[src/rtl/dc_svc_pkg.sv]
// Shared types and constants for the DC service-read responder.
// Service-word bit positions, FSM state encoding and the cjmp opcode.
package dc_svc_pkg;

    typedef enum logic [1:0] {
        ST_IDLE  = 2'd0,
        ST_DRIVE = 2'd1,
        ST_CLEAR = 2'd2
    } svc_state_e;

    localparam logic [4:0] CJMP_OP = 5'b00001;

    localparam int B_EVNT = 12;
    localparam int B_IRQ7 = 11;
    localparam int B_IRQ4 = 8;
    localparam int B_ACLO = 7;
    localparam int B_HALT = 5;
    localparam int B_CC   = 4;
    localparam int B_MMU  = 3;
    localparam int B_PAR  = 2;
    localparam int B_TMO  = 1;
    localparam int B_DCLO = 0;

endpackage

[src/rtl/dc_svc_ltc.sv]
// Line-clock prescaler: counts 0..LTC_DIV-1 and pulses tick on the
// wrap cycle. Only instantiated when DC_SVC_LTC_EN is defined.
module dc_svc_ltc #(
    parameter logic [15:0] LTC_DIV = 16'd1000
) (
    input  logic clk,
    input  logic rst,
    output logic tick
);

    logic [15:0] cnt_q, cnt_d;

    assign tick = (cnt_q == LTC_DIV - 16'd1);

    always_comb begin
        cnt_d = tick ? 16'd0 : cnt_q + 16'd1;
    end

    always_ff @(posedge clk) begin
        if (rst) cnt_q <= 16'd0;
        else     cnt_q <= cnt_d;
    end

endmodule

[src/rtl/dc_svc_rsp.sv]
// Service-read responder and conditional-jump M11 driver for the MIB.
// Define DC_SVC_LTC_EN to enable the line-clock event prescaler.
module dc_svc_rsp
    import dc_svc_pkg::*;
#(
    parameter logic [15:0] LTC_DIV = 16'd1000
) (
    input  logic        clk,
    input  logic        rst,
    input  logic [15:0] mib_in,
    input  logic        mib_vld,
    input  logic        cond,
    output logic        m11_out,
    output logic        m11_oe,
    input  logic [3:0]  irq,
    input  logic        halt_req,
    input  logic        bus_tmo,
    input  logic        aclo_n,
    input  logic        dclo_n,
    input  logic        par_err_n,
    input  logic        mmu_abt_n,
    input  logic        cc_err_n,
    output logic [15:0] ad_out,
    output logic        ad_oe,
    output logic        evnt_pend
);

    svc_state_e  state_q, state_d;
    logic [15:0] word_q, word_d;
    logic        halt_q, halt_d;
    logic        tmo_q, tmo_d;
    logic        evnt_q, evnt_d;
    logic        m11_oe_q, m11_out_q;
    logic        svc_rd, cjmp, ltc_tick, clr;
    logic        mib_unused;

    assign svc_rd = mib_vld & ~mib_in[13] & ~mib_in[6] & ~mib_in[5];
    assign cjmp   = mib_vld & (mib_in[15:11] == CJMP_OP);
    assign mib_unused = ^{mib_in[10:7], mib_in[4:0]};

`ifdef DC_SVC_LTC_EN
    dc_svc_ltc #(
        .LTC_DIV (LTC_DIV)
    ) u_ltc (
        .clk  (clk),
        .rst  (rst),
        .tick (ltc_tick)
    );
`else
    logic ltc_unused;
    assign ltc_unused = ^LTC_DIV;
    assign ltc_tick   = 1'b0;
`endif

    always_comb begin
        state_d = state_q;
        word_d  = word_q;
        clr     = (state_q == ST_CLEAR);
        // A source asserting in the clear cycle re-sets its latch.
        halt_d  = (halt_q & ~(clr & word_q[B_HALT])) | halt_req;
        tmo_d   = (tmo_q  & ~(clr & word_q[B_TMO]))  | bus_tmo;
        evnt_d  = (evnt_q & ~(clr & word_q[B_EVNT])) | ltc_tick;
        unique case (state_q)
            ST_IDLE: begin
                if (svc_rd) begin
                    state_d                = ST_DRIVE;
                    word_d                 = 16'h0000;
                    word_d[B_EVNT]         = evnt_q;
                    word_d[B_IRQ7:B_IRQ4]  = {irq[0], irq[1], irq[2], irq[3]};
                    word_d[B_ACLO]         = aclo_n;
                    word_d[B_HALT]         = halt_q;
                    word_d[B_CC]           = cc_err_n;
                    word_d[B_MMU]          = mmu_abt_n;
                    word_d[B_PAR]          = par_err_n;
                    word_d[B_TMO]          = tmo_q;
                    word_d[B_DCLO]         = dclo_n;
                end
            end
            ST_DRIVE: state_d = ST_CLEAR;
            ST_CLEAR: state_d = ST_IDLE;
            default:  state_d = ST_IDLE;
        endcase
    end

    always_ff @(posedge clk) begin
        if (rst) begin
            state_q   <= ST_IDLE;
            word_q    <= 16'h0000;
            halt_q    <= 1'b0;
            tmo_q     <= 1'b0;
            evnt_q    <= 1'b0;
            m11_oe_q  <= 1'b0;
            m11_out_q <= 1'b0;
        end else begin
            state_q   <= state_d;
            word_q    <= word_d;
            halt_q    <= halt_d;
            tmo_q     <= tmo_d;
            evnt_q    <= evnt_d;
            m11_oe_q  <= cjmp;
            m11_out_q <= cjmp & ~cond;
        end
    end

    assign ad_oe     = (state_q == ST_DRIVE);
    assign ad_out    = ad_oe ? word_q : 16'h0000;
    assign m11_oe    = m11_oe_q;
    assign m11_out   = m11_out_q;
    assign evnt_pend = evnt_q;

endmodule

[config.mk]
export PLATFORM = ihp-sg13g2
export DESIGN_NAME = dc_svc_rsp
export DESIGN_NICKNAME = d
export VERILOG_FILES = /design/src/rtl/dc_svc_pkg.sv /design/src/rtl/dc_svc_ltc.sv /design/src/rtl/dc_svc_rsp.sv
export SDC_FILE = /design/constraint.sdc
export NUM_CORES = 1
export LEC_CHECK = 0
export BUFFER_PORTS_ARGS = -buffer_cell sg13g2_buf_2
export CORE_MARGIN = 20
export CORE_UTILIZATION = 40
export DETAILED_ROUTE_END_ITERATION = 6
export PLACE_DENSITY_LB_ADDON = 0.12
export SLEW_MARGIN = 5
export SYNTH_ARGS = -nofsm -noshare
export SYNTH_HDL_FRONTEND = slang
export SYNTH_SLANG_ARGS = --single-unit
[constraint.sdc]
create_clock -name clk -period 1.5 [get_ports clk]
set_clock_uncertainty 0.15 [all_clocks]
set_input_delay 0.15 -clock clk [delete_from_list [all_inputs] [get_ports clk]]
set_output_delay 0.15 -clock clk [all_outputs]
set_load 0.005 [all_outputs]
Word-level counts from Yosys, hierarchy flattened
Cells that the tools add are included.
{"block": "totals", "in_bits": 31, "mem_bits_rw": 0, "rom_bits": 0, "ff_bits": 19, "elab_cells": 36, "latch_bits": 0, "memories": 0}
{"block": "classes", "div": 0, "n_eq_ne": 4, "order_cmp": 0, "shift": 0, "mul": 0, "addsub": 0, "n_mux": 3, "bitwise": 20, "n_reduce_logical": 2}
{"cell": "13-bit 2-to-1 mux", "count": 1}
{"cell": "1-bit AND", "count": 11}
{"cell": "1-bit inverter", "count": 7}
{"cell": "5-bit by 1-bit == test with 1-bit output (second input constant)", "count": 1}
{"cell": "2-bit case mux with 2 select lines", "count": 1}
{"cell": "2-bit by 1-bit == test with 1-bit output (second input constant)", "count": 1}
{"cell": "2-bit == test (second input constant)", "count": 1}
{"cell": "2-bit logical NOT", "count": 1}
{"cell": "2-bit 2-to-1 mux", "count": 1}
{"cell": "2-bit inequality test (second input constant)", "count": 1}
{"cell": "1-bit OR", "count": 2}
{"cell": "2-bit AND reduction", "count": 1}

Depth between registers and ports, before layout
Gate-level depths: netlist of run 1.
{"block": "logic_depth", "depth_word": 6, "ltp_mapped": 4, "depth_no_buf": 3}

Worst setup path before layout of run 1
OpenSTA, ideal clock, no wires.
{"block": "synth_path", "path_kind": "flip-flop to flip-flop", "start": "reg state_q[1]", "end": "reg word_q[0]", "slack_ns": 0.463, "setup_time_ns": 0.122, "stages_incl_launch_ff": 5, "period_less_slack_ns": 1.037, "t_arrival_ns": 0.765, "cell_sequence": "dfrbpq_1 -> nor4_2 -> nor2b_2 -> buf_8 -> mux2_1"}
{"block": "synth_via", "elab_chain_cells": 2}
{"item": "start: declaration", "line_no": "dc_svc_rsp.sv:28", "source": "svc_state_e state_q, state_d;"}
{"item": "start signal: assignment", "line_no": "dc_svc_rsp.sv:95", "source": "state_q <= state_d;"}
{"item": "2-bit logical NOT", "line_no": "dc_svc_rsp.sv:63", "source": "unique case (state_q)"}
{"item": "2-bit AND reduction (no line)"}
{"item": "end signal: assignment", "line_no": "dc_svc_rsp.sv:96", "source": "word_q <= word_d;"}
{"item": "end: declaration", "line_no": "dc_svc_rsp.sv:29", "source": "logic [15:0] word_q, word_d;"}
No other way between the ends.
A chain may end at the register's enable or synchronous reset.

Worst setup path in the final report of run 1
{"block": "layout_path", "start": "in mib_in[14]", "end": "reg m11_out_q (netlist: m11_out)"}
{"block": "layout_via", "elab_chain_cells": 3}
{"item": "start: declaration", "line_no": "dc_svc_rsp.sv:10", "source": "input logic [15:0] mib_in,"}
{"item": "5-bit by 1-bit == test with 1-bit output", "line_no": "dc_svc_rsp.sv:38", "source": "assign cjmp = mib_vld & (mib_in[15:11] == CJMP_OP);"}
{"item": "1-bit AND", "line_no": "dc_svc_rsp.sv:38"}
{"item": "1-bit AND", "line_no": "dc_svc_rsp.sv:101", "source": "m11_out_q <= cjmp & ~cond;"}
{"item": "end signal: assignment", "line_no": "dc_svc_rsp.sv:101"}
{"item": "end: declaration", "line_no": "dc_svc_rsp.sv:33", "source": "logic m11_oe_q, m11_out_q;"}
No other way between the ends.

==> metrics, run 1 <==
Worst EP arrival 1.25 ns; clk buf depth 2; setup bufs post-CTS 0; Placer Congestion 0.498; area grow syn2layout 34.5%; CP required 1.42 ns; Die Area 0.0113 mm^2; layout cell share with drive strength beyond 1 29.9%; Final nets 196; IO Port Bufs 37; Synth warnings 1; dpl cells 152; Clock Sink Count 19; max-fanout violation count 0; number of H-tree levels 2; crit path cell chain dlygate4sd3_1, buf_2, nor4_1, nor2b_1, dlygate4sd3_1; tap cell count 0; drt drc 0; Total Routing Usage GR 4.49%; Iter 0 DRT Violations 26; WL final 3390 um; Tot Pwr 939 uW; r2r startpoint state_q[1]; Hold WS 0.0626 ns; setup TNS 0 ns; Final Worst Setup Slack 0.170 ns; synth top area cells dfrbpq_1 (53%), nor2b_1 (14%), mux2_1 (9.2%), and2_1 (6.7%), mux2_2 (3.4%); Power Dens Cells 395 mW/mm^2; outcome finished clean; max-cap violations 0; post-route insts no fill 164; max incr delay on CP 0.37 ns; sequential area share after synthesis 52.7%; Die Span X 106 um; crit path from mib_in[14]; RSZ-0062 raised after global routing false; CP Class input pin to flop; syn_area_per_cell 18.4 um^2; Via density 4.52; Final ANT Viol Nets 0; Congestion Overflow GR 0; Final HPWL DP 2750 um; vias 742; worst rel slew slack 91.5%; Leak 114 nW; routed length per instance 20.6 um; Fmax 752 MHz; Initial Utilization 44.1%; io pins 51; clock buffer count from CTS 5; row cnt 16; Tcrit/Tclk final 88.7%; fin. max-slew vios 0; Worst setup SP type input pin; Final Hold Vio Count 0; chip height 106 um; Tightest Pin Transition 0.214 ns; core footprint 0.00401 mm^2; Yosys reg bits 19; reg2reg setup slack 0.23 ns; # diodes 0; global-route wire length before repair 5160 um; final setup fails 0; Synth Instances 96; vias in the first global route 792; dpl ws 0.228 ns; Slowest cell on crit path dlygate4sd3_1; fin crit period 1.33 ns; first drt pass iteration count 4; Synth area leader dfrbpq_1; antenna violations before repair 0; Clk Latency, worst-skew pair 0.19 ns; critical path fanouts, max 2; crit end category flop; largest net degree at the start of global routing 9; hold path start cc_err_n; clock tree root buffer cell buf_2; worst hold path class input pin to flop; cell mode on critical path dlygate4sd3_1; clock-pin slew on the worst setup and hold paths 0.06 ns; unique cell type count in the Yosys netlist 18; CTS tree built; maximum VDD drop 2270 uV; synthesized area 0.00177 mm^2; area share of the largest cell type after synthesis 52.7%
## sequential cells by signal, indices dropped and copies added (netlist names)
register	count
tmo_q	1
m11_oe	1
state_q	2
halt_q	1
evnt_pend	1
word_q	12
m11_out	1
## stage by stage
step           util (%)  cell area (um^2)
2_1_floorplan         -              1920
3_3_place_gp       55.5              2220
3_5_place_dp       55.5              2220
4_1_cts            59.2              2370
5_1_grt            59.3              2380
6_report           59.3              2380
## metal layers
layer | wire [um] | global-route usage [%]
Metal5 | 0 | 0
Metal4 | 32 | 0
Metal3 | 1500 | 6.78
Metal2 | 1850 | 11.8
## cell families after synthesis
family                 count (synthesis)  synth area share, %
and+or+nand+nor                       52                 28.1
muxes                                 12                 12.6
other                                  2                0.821
buffers and inverters                  9                 4.72
AOI/OAI and AO/OA                      2                 1.03
DFF                                   19                 52.7
## critical path: cells and delay by family
family | cells | cell delay, ns
and+or+nand+nor | 2 | 0.30
buffers and inverters | 3 | 0.81
## cell usage after synthesis, drive strengths merged
cell type	number
a21oi	2
and2	13
buf	9
dfrbpq	19
mux2	12
nand2b	2
nand3b	3
nor2	2
nor2b	29
nor4	2
or2	1
tiehi	1
tielo	1
## final cells by class
type                    count  area [um^2]
fillers                   225         1630
flip-flops and latches     19          931
multi-input cells          66          742
repair buffers             50          486
tie cells                  23          167
clock buffers               5         45.4
clock inverters             1         5.44
## worst paths after layout
kind | endpoint | cells past startpoint
max | m11_out | 5
min | word_q[4] | 3
max reg2reg | word_q[2] | 4
min reg2reg | halt_q | 2
## layout by cell type, fill, tap and decap left out
cell and n:
nand2b_1 2, or2_1 1, tielo 4, inv_1 1
a21oi_1 2, mux2_1 9, and2_1 13, nand3b_1 3
dfrbpq_1 19, mux2_2 3, nor2_1 2, nor4_1 1
dlygate4sd3_1 6, nor4_2 1, tiehi 19, nor2b_1 27
buf_2 43, buf_1 6, nor2b_2 2
## repair_timing
action / CTS / global route
endpoints found under the hold margin: 4 / 0
hold buffers: 6 / 0
gates resized for setup: 0 / 1
setup endpoints to repair: 0 / 7
## power by group
group	internal, mW	switching [mW]
logic	0.0415	0.0272
clock network	0.0683	0.106
registers	0.693	0.00304
No activity file was read; power rests on OpenSTA's default activity.
==> run 2, diff against run 1 <==
CORE_MARGIN = 17   (was 20)
CTS_CLUSTER_DIAMETER = 30   (was not set)
==> metrics, run 2 (synthesis gave the netlist of run 1 again) <==
global-route wire length before repair 5090 um (-1.4%); clock-pin slew on the worst setup and hold paths 0.06 ns (about the same); first drt pass iteration count 4 (unchanged); CP required 1.20 ns (-0.22 ns); layout cell share with drive strength beyond 1 30.1% (+0.18 points); end of the worst hold path evnt_pend; Placer Congestion 0.502 (+0.78%); core footprint 0.00423 mm^2 (+5.5%); Tightest Pin Transition 0.207 ns (-0.00610 ns); max-cap violations 0 (unchanged); RSZ-0062 raised after global routing false; Power Dens Cells 396 mW/mm^2 (+0.19%); biggest regs word_q (12), state_q (2); final setup fails 0 (unchanged); Final HPWL DP 2590 um (-6.0%); Worst setup SP type flop; fin. max-slew vios 0 (unchanged); fin crit period 1.32 ns (-0.00991 ns); Total Routing Usage GR 4.85% (+0.36 points); clock tree root buffer cell buf_2; clock buffer count from CTS 5 (unchanged); Congestion Overflow GR 0 (unchanged); CP Class flop to output pin; chip height 100 um (-5.6%); Leak 127 nW (+12%); Fmax 757 MHz (+0.75%); Tcrit/Tclk final 88.0% (-0.66 points); dpl ws 0.295 ns (+0.0665 ns); reg2reg setup slack 0.29 ns (+0.06 ns); Final nets 195 (-0.51%); Clk Latency, worst-skew pair 0.20 ns (about the same); Clock Sink Count 19 (unchanged); CTS tree built; post-route Metal2 wirelength 1800 um (-2.4%); tap cell count 0 (unchanged); Final Hold Vio Count 0 (unchanged); most frequent cells in the layout buf_2 (42), nor2b_1 (27), dfrbpq_1 (19), tiehi (19), and2_1 (13); max reg flops 12 (unchanged); crit end category output pin; vias 720 (-3.0%); Iter 0 DRT Violations 32 (+23%); largest net degree at the start of global routing 9 (unchanged); worst hold path class input pin to flop; area grow syn2layout 34.9%; Top reg by flops word_q; # diodes 0 (unchanged); RR Endpoint word_q[10]; FF-to-FF path depth 4 (unchanged); drt drc 0 (unchanged); antenna violations before repair 0 (unchanged); Die Span X 100 um (-5.6%); WL final 3210 um (-5.1%); critical path fanouts, max 8 (+6); Die Area 0.0101 mm^2 (-11%); Final Worst Setup Slack 0.180 ns (+0.00991 ns); Final ANT Viol Nets 0 (unchanged); Routed Metal3 length 1400 um (-7.0%); maximum VDD drop 2080 uV (-8.2%); hold path start rst; wire length on Metal4 10 um (-69%); r2r startpoint state_q[1]; Initial Utilization 41.8% (-2.3 points); IO Port Bufs 37 (unchanged); routed length per instance 19.7 um (-4.5%); outcome finished clean; hold depth 3 (unchanged); worst rel slew slack 91.7% (+0.24 points); setup TNS 0 ns (unchanged); Via density 4.42 (-2.4%); commonest non-fill, non-tap cell in the layout buf_2; vias in the first global route 860 (+8.6%); max-fanout violation count 0 (unchanged); number of H-tree levels 2 (unchanged); Worst EP arrival 1.02 ns (-0.23 ns); clk buf depth 2 (unchanged); io pins 51 (unchanged); row cnt 17 (+1)
run 2: changes by cell type in the layout (fill, tap and decap cells not counted):
cell | before | now
buf_1 | 6 | 5
buf_2 | 43 | 42
buf_8 | 0 | 1
run 2: worst max-delay path by stage:
stage                    start         end  cells after the start
global placement    state_q[0]   ad_out[7]                      4
CTS                 state_q[0]  ad_out[10]                      4
global route        state_q[0]  ad_out[10]                      4
detailed placement  state_q[1]  word_q[10]                      4
floorplan           state_q[1]   word_q[0]                      4
finish              state_q[0]  ad_out[10]                      4
run 2: per-stage QoR:
| step | power [mW] | util [%] | hold WS, ns | area, um^2 | std cells |
|---|---|---|---|---|---|
| global placement | 0.768 | 52.8 | 0.113 | 2230 | 151 |
| global route | 0.979 | 56.4 | 0.0223 | 2380 | 163 |
| CTS | 0.949 | 56.3 | 0.0186 | 2380 | 163 |
| finish | 0.944 | 56.4 | 0.0170 | 2380 | 163 |
| floorplan | 0.746 | - | 0.0528 | 1920 | 117 |
| detailed placement | 0.769 | 52.8 | 0.112 | 2230 | 151 |
run 2: timing repair:
item / CTS / global route
resized for setup: 0 / 1
endpoints found under the setup margin: 0 / 7
hold buffers: 6 / 0
setup buffers: 0 / 0
hold endpoints to repair: 4 / 0
run 2: cell type report:
cell class	instances	area, um^2
fillers	247	1840
flip-flops and latches	19	931
multi-input cells	66	742
repair buffers	49	494
tie cells	23	167
clock buffers	5	45.4
clock inverters	1	5.44
run 2: critical path, cell delays in order, from the launching register on:
cell	delay, ns
dfrbpq_1	0.23
nor2b_2	0.20
buf_1	0.19
and2_1	0.12
buf_2	0.07
run 2: per-layer routing:
metal / vias to the layer above / part of all wire [%] / GRT usage, %
Metal5: - / 0 / 0
Metal2: 290 / 56 / 12.2
Metal3: 3 / 44 / 7.77
Metal4: 0 / 0.31 / 0
Metal1: 427 / - / -
run 2: power by group:
group,internal (mW),switching (mW)
Combinational,0.0423,0.0272
Clock,0.0683,0.110
Sequential,0.692,0.00315
Total,0.803,0.140
==> run 3, diff against run 2 <==
BUFFER_PORTS_ARGS = -buffer_cell sg13g2_buf_4   (was -buffer_cell sg13g2_buf_2)
==> metrics, run 3 (synthesis gave the netlist of run 1 again) <==
multi-input combinational cell area 742 um^2 (unchanged); chip height 100 um (unchanged); layout cell share with drive strength beyond 1 30.2% (+0.19 points); routing usage on Metal2 12.4% (+0.20 points); most frequent cells in the layout buf_4 (38), nor2b_1 (27), dfrbpq_1 (19), tiehi (19), and2_1 (13); IO Port Bufs 37 (unchanged); fin. max-slew vios 0 (unchanged); Congestion Overflow GR 0 (unchanged); CP Class flop to output pin; worst rel slew slack 92.6% (+0.88 points); Final ANT Viol Nets 0 (unchanged); io pins 51 (unchanged); row cnt 17 (unchanged); setup TNS 0 ns (unchanged); number of H-tree levels 2 (unchanged); final setup fails 0 (unchanged); # diodes 0 (unchanged); clock tree root buffer cell buf_2; Final HPWL DP 2600 um (+0.50%); vias in the first global route 868 (+0.93%); outcome finished clean; Leak 122 nW (-3.9%); hold depth 3 (unchanged); Clk Latency, worst-skew pair 0.19 ns (about the same); Tightest Pin Transition 0.185 ns (-0.0220 ns); clock-pin slew on the worst setup and hold paths 0.06 ns (about the same); dpl cells 151 (unchanged); FILL cells 225 (-8.9%); Via density 4.48 (+1.5%); crit end category output pin; first drt pass iteration count 4 (unchanged); max-fanout violation count 0 (unchanged); Metal3 GRT Util 7.77% (unchanged); WL final 3210 um (-0.19%); clock buffer count from CTS 5 (unchanged); clk buf depth 2 (unchanged); Die Span X 100 um (unchanged); post-route insts no fill 162 (-0.61%); global-route wire length before repair 5130 um (+0.71%); Total Routing Usage GR 4.89% (+0.043 points); Top reg by flops word_q; Placer Congestion 0.502 (about the same); commonest non-fill, non-tap cell in the layout buf_4; area grow syn2layout 44.9%; Power Dens Cells 372 mW/mm^2 (-5.9%); CTS tree built; vias 726 (+0.83%); Initial Utilization 41.8% (unchanged); worst hold path class input pin to flop; drt drc 0 (unchanged); GRT busiest layer Metal2; Tot Pwr 953 uW (+1.0%); Worst EP arrival 1.05 ns (+0.03 ns); Final Hold Vio Count 0 (unchanged); Metal4 Use GR 0% (unchanged); fin crit period 1.35 ns (+0.0266 ns); Final nets 194 (-0.51%); routed length per instance 19.8 um (+0.43%); max-cap violations 0 (unchanged); Clock Sink Count 19 (unchanged); Tcrit/Tclk final 89.8% (+1.8 points); max reg flops 12 (unchanged); maximum VDD drop 3420 uV (+64%); critical path fanouts, max 8 (unchanged); register area 931 um^2 (unchanged); Iter 0 DRT Violations 30 (-6.3%); FF-to-FF path depth 4 (unchanged); RSZ-0062 raised after global routing false; Worst setup SP type flop; largest net degree at the start of global routing 9 (unchanged); tap cell count 0 (unchanged); CP required 1.20 ns (about the same); Die Area 0.0101 mm^2 (unchanged); core footprint 0.00423 mm^2 (unchanged); biggest regs word_q (12), state_q (2); antenna violations before repair 0 (unchanged); Fmax 742 MHz (-2.0%)
-- run 3: layout make-up --
| type | instances | share of cell area, % |
|---|---|---|
| repair buffers | 48 | 26.2 |
| flip-flops and latches | 19 | 36.4 |
| clock inverters | 1 | 0.213 |
| multi-input cells | 66 | 29.0 |
| tie cells | 23 | 6.52 |
| clock buffers | 5 | 1.77 |
-- run 3: power by group --
group	switching (mW)	total, mW	internal (mW)
Sequential	0.00315	0.696	0.693
Combinational	0.0270	0.0807	0.0537
Clock	0.108	0.177	0.0683
Total	0.138	0.953	0.815
-- run 3: path summary, 6_finish.rpt --
check | from | endpoint | slack, ns
setup / recovery | state_q[0] | ad_out[9] | 0.15
hold reg to reg | halt_q | halt_q | 0.16
hold / removal | rst | evnt_pend | 0.02
setup reg to reg | state_q[1] | word_q[9] | 0.25
-- run 3: worst max-delay path: stages, from the launching register on --
cell	delay [ns]
dfrbpq_1	0.23
nor2b_2	0.21
buf_1	0.20
and2_1	0.13
buf_4	0.09
-- run 3: timing repair --
| action | CTS | global route |
|---|---|---|
| hold endpoints to repair | 4 | 0 |
| resized for setup | 0 | 1 |
| endpoints found under the setup margin | 0 | 8 |
| setup buffers | 0 | 0 |
| hold buffers | 5 | 0 |
-- run 3: routing by layer --
layer / wire [um] / share of wire (%) / vias to the layer above
Metal3: 1360 / 42 / 0
Metal1: - / - / 427
Metal4: 0 / 0 / 0
Metal2: 1850 / 58 / 299
Metal5: 0 / 0 / -
-- run 3: per-stage QoR --
stage	util [%]	instance area [um^2]	hold slack [ns]	setup WS, ns
floorplan	-	1920	0.0528	0.463
CTS	60.5	2560	0.0118	0.0147
global route	60.6	2560	0.0160	0.00971
detailed placement	57.4	2420	0.129	0.246
finish	60.6	2560	0.0192	0.153
global placement	57.4	2420	0.125	0.264
